## src/rtl/chan_mux_pkg.sv

```systemverilog
// Shared definitions for the channel multiplexer: arbitration mode encodings
// and the channel-index width helper.
package chan_mux_pkg;

  localparam logic MODE_FIXED = 1'b0;
  localparam logic MODE_RR    = 1'b1;

  // Index width for n channels; never narrower than one bit.
  function automatic int ch_idx_w(input int n);
    return (n <= 2) ? 1 : $clog2(n);
  endfunction

endpackage

```

## src/rtl/chan_mux_rr_pick.sv

```systemverilog
// Round-robin search: finds the first requesting channel after 'last',
// wrapping around, and reports whether any channel requested at all.
module rr_pick #(
  parameter int NCH = 8,
  parameter int SW  = 3
) (
  input  logic [NCH-1:0] req,
  input  logic [SW-1:0]  last,
  output logic [SW-1:0]  grant,
  output logic           grant_valid
);

  logic [2*NCH-1:0] req_dbl;
  logic [NCH-1:0]   req_rot;
  int               shamt;

  // Rotate so that bit 0 of req_rot is channel (last+1) mod NCH.
  always_comb begin
    shamt   = int'(last) + 1;
    req_dbl = {req, req} >> shamt;
    req_rot = req_dbl[NCH-1:0];
  end

  always_comb begin
    grant       = '0;
    grant_valid = 1'b0;
    for (int j = 0; j < NCH; j++) begin
      if (!grant_valid && req_rot[j]) begin
        grant_valid = 1'b1;
        grant       = SW'((int'(last) + 1 + j) % NCH);
      end
    end
  end

endmodule

```

## src/rtl/chan_mux_rr.sv

```systemverilog
// N-channel to one multiplexer with fixed-select or round-robin arbitration and
// a single output register. Define CHAN_MUX_RR_LOCK_EN to add in_last packet locking.
//
// Handshake (both sides): a beat moves on a rising edge where valid and ready
// are both 1. valid never waits on ready; in_ready is combinational from
// in_valid, mode, sel and the output register state; out_data/out_ch hold
// while out_valid=1 and out_ready=0.
module chan_mux_rr
  import chan_mux_pkg::*;
#(
  parameter int NCH = 8,
  parameter int W   = 8,
  parameter int SW  = ch_idx_w(NCH)
) (
  input  logic             clk,
  input  logic             rst_n,
  input  logic             mode,
  input  logic [SW-1:0]    sel,
  input  logic [NCH-1:0]   in_valid,
  input  logic [NCH*W-1:0] in_data,
`ifdef CHAN_MUX_RR_LOCK_EN
  input  logic [NCH-1:0]   in_last,
`endif
  output logic [NCH-1:0]   in_ready,
  output logic             out_valid,
  input  logic             out_ready,
  output logic [W-1:0]     out_data,
  output logic [SW-1:0]    out_ch
);

  logic [SW-1:0] last_q;
  logic          load_en;
  logic [SW-1:0] rr_grant;
  logic          rr_valid;
  logic          fix_valid;
  logic [SW-1:0] grant_idx;
  logic          grant_valid;
  logic          xfer;
  logic [W-1:0]  grant_data;

  rr_pick #(
    .NCH (NCH),
    .SW  (SW)
  ) u_rr_pick (
    .req         (in_valid),
    .last        (last_q),
    .grant       (rr_grant),
    .grant_valid (rr_valid)
  );

  // A sel value with no matching channel leaves fix_valid low: nothing granted.
  always_comb begin
    fix_valid = 1'b0;
    for (int g = 0; g < NCH; g++) begin
      if (sel == SW'(g)) fix_valid = in_valid[g];
    end
  end

`ifdef CHAN_MUX_RR_LOCK_EN
  logic          lock_q;
  logic [SW-1:0] lock_ch_q;
  logic          lock_valid;
  logic          grant_last;

  always_comb begin
    lock_valid = 1'b0;
    grant_last = 1'b0;
    for (int g = 0; g < NCH; g++) begin
      if (lock_ch_q == SW'(g)) lock_valid = in_valid[g];
      if (grant_idx == SW'(g)) grant_last = in_last[g];
    end
  end

  // While locked, mode and sel are ignored until the in_last beat moves.
  always_comb begin
    grant_idx   = '0;
    grant_valid = 1'b0;
    if (lock_q) begin
      grant_idx   = lock_ch_q;
      grant_valid = lock_valid;
    end else if (mode == MODE_RR) begin
      grant_idx   = rr_grant;
      grant_valid = rr_valid;
    end else begin
      grant_idx   = sel;
      grant_valid = fix_valid;
    end
  end

  always_ff @(posedge clk or negedge rst_n) begin
    if (!rst_n) begin
      lock_q    <= 1'b0;
      lock_ch_q <= '0;
    end else if (xfer) begin
      lock_q    <= !grant_last;
      lock_ch_q <= grant_idx;
    end
  end
`else
  always_comb begin
    grant_idx   = '0;
    grant_valid = 1'b0;
    if (mode == MODE_RR) begin
      grant_idx   = rr_grant;
      grant_valid = rr_valid;
    end else begin
      grant_idx   = sel;
      grant_valid = fix_valid;
    end
  end
`endif

  assign load_en = !out_valid || out_ready;
  assign xfer    = rst_n && load_en && grant_valid;

  always_comb begin
    in_ready   = '0;
    grant_data = '0;
    for (int g = 0; g < NCH; g++) begin
      if (grant_idx == SW'(g)) begin
        in_ready[g] = xfer;
        grant_data  = in_data[g*W +: W];
      end
    end
  end

  // Output register; a drain and a new load in the same cycle replace the beat.
  always_ff @(posedge clk or negedge rst_n) begin
    if (!rst_n) begin
      out_valid <= 1'b0;
      out_data  <= '0;
      out_ch    <= '0;
      last_q    <= SW'(NCH - 1);
    end else if (xfer) begin
      out_valid <= 1'b1;
      out_data  <= grant_data;
      out_ch    <= grant_idx;
      last_q    <= grant_idx;
    end else if (out_ready) begin
      out_valid <= 1'b0;
    end
  end

endmodule

```

## config.mk

```make
export PLATFORM = ihp-sg13g2
export DESIGN_NAME = chan_mux_rr
export DESIGN_NICKNAME = d
export VERILOG_FILES = /design/src/rtl/chan_mux_pkg.sv /design/src/rtl/chan_mux_rr_pick.sv /design/src/rtl/chan_mux_rr.sv
export SDC_FILE = /design/constraint.sdc
export NUM_CORES = 1
export LEC_CHECK = 0
export CAP_MARGIN = 10
export CORE_MARGIN = 25
export CORE_UTILIZATION = 60
export CTS_CLUSTER_DIAMETER = 200
export CTS_CLUSTER_SIZE = 7
export DETAILED_ROUTE_END_ITERATION = 10
export DONT_BUFFER_PORTS = 1
export PLACE_DENSITY = 0.8
export REMOVE_ABC_BUFFERS = 1
export SYNTH_ARGS = -nofsm -noshare
export SYNTH_HDL_FRONTEND = slang
export SYNTH_SLANG_ARGS = --single-unit
```

## constraint.sdc

```tcl
create_clock -name clk -period 3.7 [get_ports clk]
set_clock_uncertainty 0.05 [all_clocks]
set_input_delay 0.555 -clock clk [delete_from_list [all_inputs] [get_ports clk]]
set_output_delay 0.555 -clock clk [all_outputs]
set_load 0.005 [all_outputs]
```

==> impl_metrics.ini, run 1 <==
[outcome]
status = finished clean

[layout]
diodes = 0
synthToLayoutAreaGrowth_pct = -3.42
final_nets = 342
multiInputGateArea_um2 = 2850
drive_gt1_share_pct = 7.25
finish.utilization_pct = 60.4
fillers = 347
seqCellArea_um2 = 735

[yosys]
ys_types = 34
netlist_area_um2 = 4030
synth_compound_area_share_pct = 13.4
synth_top_area_cell = dfrbpq_1
synthTopCellsByArea = dfrbpq_1 18%, mux4_1 18%, mux2_1 14%, nand2_1 5.4%, nor2_1 3.4%
synth_seq_cells = 15
synthFlopType = dfrbpq_1
muxShareOfSynthArea_pct = 33.0
ys_warn_count = 1
synthSimpleGateAreaFrac_pct = 23.7
synth_xor_area_share_pct = 0.721
syn_area_per_cell_um2 = 15.5
synth_comb_area_leader = multiplexers
yosysSeqAreaShare_pct = 18.3
synthCells = 259
synth_top_area_share_pct = 18.3

[worst_setup_path]
worst_setup_path_end_kind = primary output
critical_path_required_ps = 3090
crit_chain = buf_1 > mux4_1 > mux2_2 > nor4_2 > nand2_1 > and4_1 > o21ai_1 > a21oi_2 > nor2_2 > nand2_1 > nor2_1
cpPeakStageDelay_ps = 360
start_kind = register
r2r_slack_ps = 760
crit_type = reg2out
cp.arrival_ps = 2720
crit_top_cell = nand2_1
cp_slowest_cell = mux4_1
cp_max_fo = 8

[power_and_ir_drop]
p_int_uw = 873
powerDensity_nw_per_um2 = 374
p_seq_share_pct = 25.1
p_total_uw = 1450
p_comb_share_pct = 68.5
p_leak_uw = 0.178
ir_drop_v = 0.00449
p_sw_uw = 581
clockPowerShare_pct = 6.4
switching_share_pct = 40.0

[clock_network]
cts_sinks = 15
cts_resized = 0
postCtsSetupBuffers = 0
ctsRootBufferMaster = buf_4
htree_num_levels = 2
numCtsBuffers = 5
cts_tree = done
cts_buffer_depth = 2
clock_latency_ps = 190
postCtsHoldBufs = 0
clkTransAtPathRegs_ps = 50

[sta]
fmax_ghz = 0.300
finalHoldViolCount = 0
drv_fanout = 0
rsz0062_at_grt = no
tightest_slew_ps = 394
slew_headroom_pct = 84.3
tns_ps = 0
period_share_pct = 90.0
fin_crit_ps = 3330
drv_slew = 0
setup-violations-final = 0

[routing]
wirelength_um = 10500
drc = 0
routedLengthmetal2_um = 5310
ant_nets = 0
vias = 2135
wl_per_cell_um = 40.2
wl_metal4_um = 753
firstDrtPassIters = 4
metal3RoutedLength_um = 4440
via_per_inst = 8.15
drtIter0Drc = 261

[floorplanning]
io_pins = 99
dieArea_um2 = 17400
fp.dieH_um = 132
start_util_pct = 62.5
core_um2 = 6440
die_w_um = 132
core.rowCount = 21
nWellTaps = 0

[grt]
grt_max_degree = 17
antenna_found_initial = 0
grt_pass1_vias = 2021
overflow = 0
grt_pass1_wl_um = 15500
grtUsageTotal_pct = 8.06

[placement]
gp_congestion = 0.559
portBuffers = 0
hpwl_um = 8980

[flow_run]
maxCapViolCount = 0

[hold_path]
hp-class = reg2reg
## sequential cells by signal, indices dropped and copies added, names as in the netlist
name,flops
out_ch,3
out_valid,1
out_data,8
last_q,3
## cell usage in the layout, fill, tap and decap left out, types with 3 or more instances in the layout
cell      instances
a22oi_1           8
a21o_1            8
inv_1            17
nor2b_1           3
nand3_1           9
a221oi_1          9
nand2_1          30
mux4_1           19
or2_1            10
buf_1            16
nor4_1            4
and4_1            5
o21ai_1          10
mux2_2            3
mux2_1           30
nor2_1           19
nand4_1           3
nor4_2            3
a21oi_1          11
nor3_1            3
nand2b_1          5
buf_4             5
dfrbpq_1         15
and2_1            3
## synthesized netlist by cell type, drive strengths merged (5+ instances only)
cell type  count
a21o           8
a21oi         13
a221oi         9
a22oi          8
and4           5
buf           20
dfrbpq        15
inv           18
mux2          33
mux4          19
nand2         32
nand2b         5
nand3          9
nor2          20
nor4           7
o21ai         10
or2           10
## layer usage
| metal | global-route usage, % | vias up | part of all wire, % |
|---|---|---|---|
| Metal2 | 21.3 | 1005 | 50 |
| Metal5 | 0 | - | 0.23 |
| Metal1 | - | 995 | - |
| Metal4 | 0.132 | 2 | 7.2 |
| Metal3 | 11.9 | 133 | 42 |
## through the flow
| step | cells | setup slack (ps) | hold slack [ps] | cell area, um2 |
|---|---|---|---|---|
| 3_5_place_dp | 256 | 628 | 267 | 3810 |
| 5_1_grt | 262 | 204 | 299 | 3890 |
| 3_3_place_gp | 256 | 704 | 261 | 3810 |
| 6_report | 262 | 372 | 272 | 3890 |
| 4_1_cts | 262 | 415 | 279 | 3890 |
| 2_1_floorplan | 239 | 930 | 232 | 3690 |
## cells by family after synthesis
kind of cell / after synthesis
mux: 52
buf+inv: 38
simple gates: 104
xor+xnor: 2
compound gates: 48
flops: 15
## critical path, delay by kind of cell (launching register included)
family | cells | cell delay (ps)
compound gates | 2 | 300
mux | 2 | 560
simple gates | 6 | 1110
buf+inv | 1 | 280
flops | 1 | 280
## final timing paths
kind                           start           to  cells past startpoint
max                        last_q[1]  in_ready[7]                     11
min                        out_ch[1]    out_ch[1]                      2
max reg2reg                last_q[0]  out_data[5]                     13
min reg2reg                out_ch[1]    out_ch[1]                      2
max in group asynchronous      rst_n  out_data[3]                      0
min in group asynchronous      rst_n  out_data[6]                      0
## power by group through the flow
| stage | Clock (uW) | Sequential, uW | Combinational [uW] |
|---|---|---|---|
| 6_report | 93.4 | 365 | 996 |
| 5_1_grt | 99.4 | 375 | 1080 |
| 4_1_cts | 94.1 | 368 | 984 |
| 3_5_place_dp | 0 | 371 | 980 |
| 3_3_place_gp | 0 | 369 | 961 |
| 2_1_floorplan | 0 | 381 | 774 |
## cell type report
class,count,share of cell area [%]
Inverter,18,2.61
Multi-Input combinational cell,206,73.3
Clock buffer,5,1.87
Clock inverter,1,0.140
Sequential cell,15,18.9
Timing Repair Buffer,17,3.22
(Power assumes the default switching activity.)
==> run 2, diff against run 1 <==
--- a/config.mk
+++ b/config.mk
@@ -7,12 +7,12 @@
 export LEC_CHECK = 0
 export CAP_MARGIN = 10
 export CORE_MARGIN = 25
-export CORE_UTILIZATION = 60
+export CORE_UTILIZATION = 54
 export CTS_CLUSTER_DIAMETER = 200
 export CTS_CLUSTER_SIZE = 7
 export DETAILED_ROUTE_END_ITERATION = 10
 export DONT_BUFFER_PORTS = 1
-export PLACE_DENSITY = 0.8
+export PLACE_DENSITY = 0.73
 export REMOVE_ABC_BUFFERS = 1
 export SYNTH_ARGS = -nofsm -noshare
 export SYNTH_HDL_FRONTEND = slang
==> constraint.sdc (replaced) <==
create_clock -name clk -period 3.7 [get_ports clk]
set_clock_uncertainty 0.05 [all_clocks]
set_input_delay 0.185 -clock clk [delete_from_list [all_inputs] [get_ports clk]]
set_output_delay 0.185 -clock clk [all_outputs]
set_load 0.005 [all_outputs]
==> run 2 against run 1 <==
Compared with the run above: combinational power about the same; die area increased by 6.8%; via count decreased by 6.9%; first-iteration DRC count decreased by 42%; sequential cell count unchanged; global-route usage decreased by 1.0 points; highest routed layer is now Metal4.
==> impl_metrics.ini, run 2 (same netlist as run 1, synthesis figures left out) <==
[sta]
tightest_slew_ps = 480
setup-violations-final = 0
drv_fanout = 0
drv_slew = 0
rsz0062_at_grt = no
tns_ps = 0
fin_crit_ps = 2980
period_share_pct = 80.5
finalHoldViolCount = 0
fmax_ghz = 0.336
slew_headroom_pct = 80.9

[grt]
grt_pass1_vias = 2012
antenna_found_initial = 0
overflow = 0
grt_max_degree = 17
grtUsageTotal_pct = 7.02
grt_pass1_wl_um = 14500

[worst_setup_path]
cp.arrival_ps = 2740
cp_slowest_cell = mux4_1
critical_path_required_ps = 3460
worst_setup_path_end_kind = primary output
crit_family = simple AND/OR/NAND/NOR gates
crit_type = reg2out
crit_chain = buf_1 > buf_1 > mux4_1 > mux2_2 > nor4_2 > nand2_1 > and4_1 > o21ai_1 > a21oi_2 > nor2_2 > nand2_1 > nor2_1
start_kind = register
cp_max_fo = 7
path_buf_inv = 2
cpPeakStageDelay_ps = 350

[clock_network]
ctsRootBufferMaster = buf_4
postCtsHoldBufs = 0
cts_tree = done
numCtsBuffers = 5
cts_sinks = 15
htree_num_levels = 2
cts_resized = 0
clock_latency_ps = 190
cts_buffer_depth = 2
postCtsSetupBuffers = 0
clkTransAtPathRegs_ps = 40

[routing]
drc = 0
drtIter0Drc = 151
wl_per_cell_um = 38.0
via_per_inst = 7.53
firstDrtPassIters = 4
wirelength_um = 10000
vias = 1987
ant_nets = 0

[floorplanning]
start_util_pct = 56.7
fp.dieH_um = 136
die_w_um = 136
core.rowCount = 22
io_pins = 99
dieArea_um2 = 18600
core_um2 = 7110
nWellTaps = 0

[hold_path]
hp-class = in2async

[power_and_ir_drop]
p_comb_share_pct = 68.8
p_int_uw = 877
ir_drop_v = 0.00312
powerDensity_nw_per_um2 = 373
p_seq_share_pct = 24.8
p_sw_uw = 577
clockPowerShare_pct = 6.3
switching_share_pct = 39.7
p_leak_uw = 0.218

[layout]
final_nets = 344
drive_gt1_share_pct = 6.82
synthToLayoutAreaGrowth_pct = -3.11
diodes = 0
largest_reg_flops = 8
largest_register = out_data
finish.utilization_pct = 54.9
final_cell_mix = 30 x mux2_1, 30 x nand2_1, 19 x mux4_1, 19 x nor2_1, 19 x buf_1
reg_top3 = out_data x8, last_q x3, out_ch x3

[placement]
gp_congestion = 0.545
portBuffers = 0
hpwl_um = 8630

[flow_run]
maxCapViolCount = 0

[outcome]
status = finished clean
[run 2: cell count changes in the layout (fill, tap and decap cells not counted)]
cell and delta:
buf_2 -1, buf_1 +3
[run 2: layer usage]
layer   global-route usage [%]  routed length, um  part of all wire, %
Metal5                       0                  0                    0
Metal3                    11.6               4600                   46
Metal2                    17.1               5240                   52
Metal4                       0                204                  2.0
[run 2: worst paths after layout]
| kind | startpoint | end | slack [ps] | depth (start not counted) |
|---|---|---|---|---|
| max in group asynchronous | rst_n | out_ch[1] | 3530 | 0 |
| setup reg to reg | last_q[1] | out_data[2] | 840 | 12 |
| setup / recovery | last_q[1] | in_ready[3] | 720 | 12 |
| hold reg to reg | out_data[4] | out_data[4] | 270 | 2 |
| hold / removal | rst_n | out_data[6] | 40 | 0 |
| min in group clk | out_ready | out_valid | 130 | 2 |
[run 2: area by class of cell]
| cell class | count | area, um2 |
|---|---|---|
| clock buffers | 5 | 72.6 |
| flip-flops and latches | 15 | 735 |
| multi-input cells | 206 | 2850 |
| repair buffers | 19 | 138 |
| fillers | 404 | 3200 |
| inverters | 18 | 102 |
| clock inverters | 1 | 5.44 |
[run 2: power by group through the flow]
stage	clock (uW)	sequential (uW)	combinational, uW
floorplan	0	381	774
global placement	0	365	978
detailed placement	0	367	984
CTS	93.1	365	986
global route	99.5	372	1070
finish	92.2	361	1000
[run 2: metrics by stage]
| stage | setup slack [ps] | hold slack, ps | instance area, um2 | std cells | power, uW |
|---|---|---|---|---|---|
| final | 722 | 42.5 | 3900 | 264 | 1450 |
| after floorplan | 1110 | 232 | 3690 | 239 | 1160 |
| after global placement | 920 | 242 | 3820 | 258 | 1340 |
| after detailed placement | 888 | 242 | 3820 | 258 | 1350 |
| after global routing | 556 | 39.4 | 3900 | 264 | 1540 |
| after CTS | 773 | 48.0 | 3900 | 264 | 1440 |
[run 2: worst register-to-register path, stage delays in order, from the launching register on]
cell and delay (ps):
dfrbpq_1 240, buf_1 140, buf_1 210, mux2_1 240, mux4_1 300, nor4_2 150, nor4_2 70, a221oi_1 290
a21o_1 280, buf_1 240, mux2_1 210, mux4_1 200, mux2_1 120
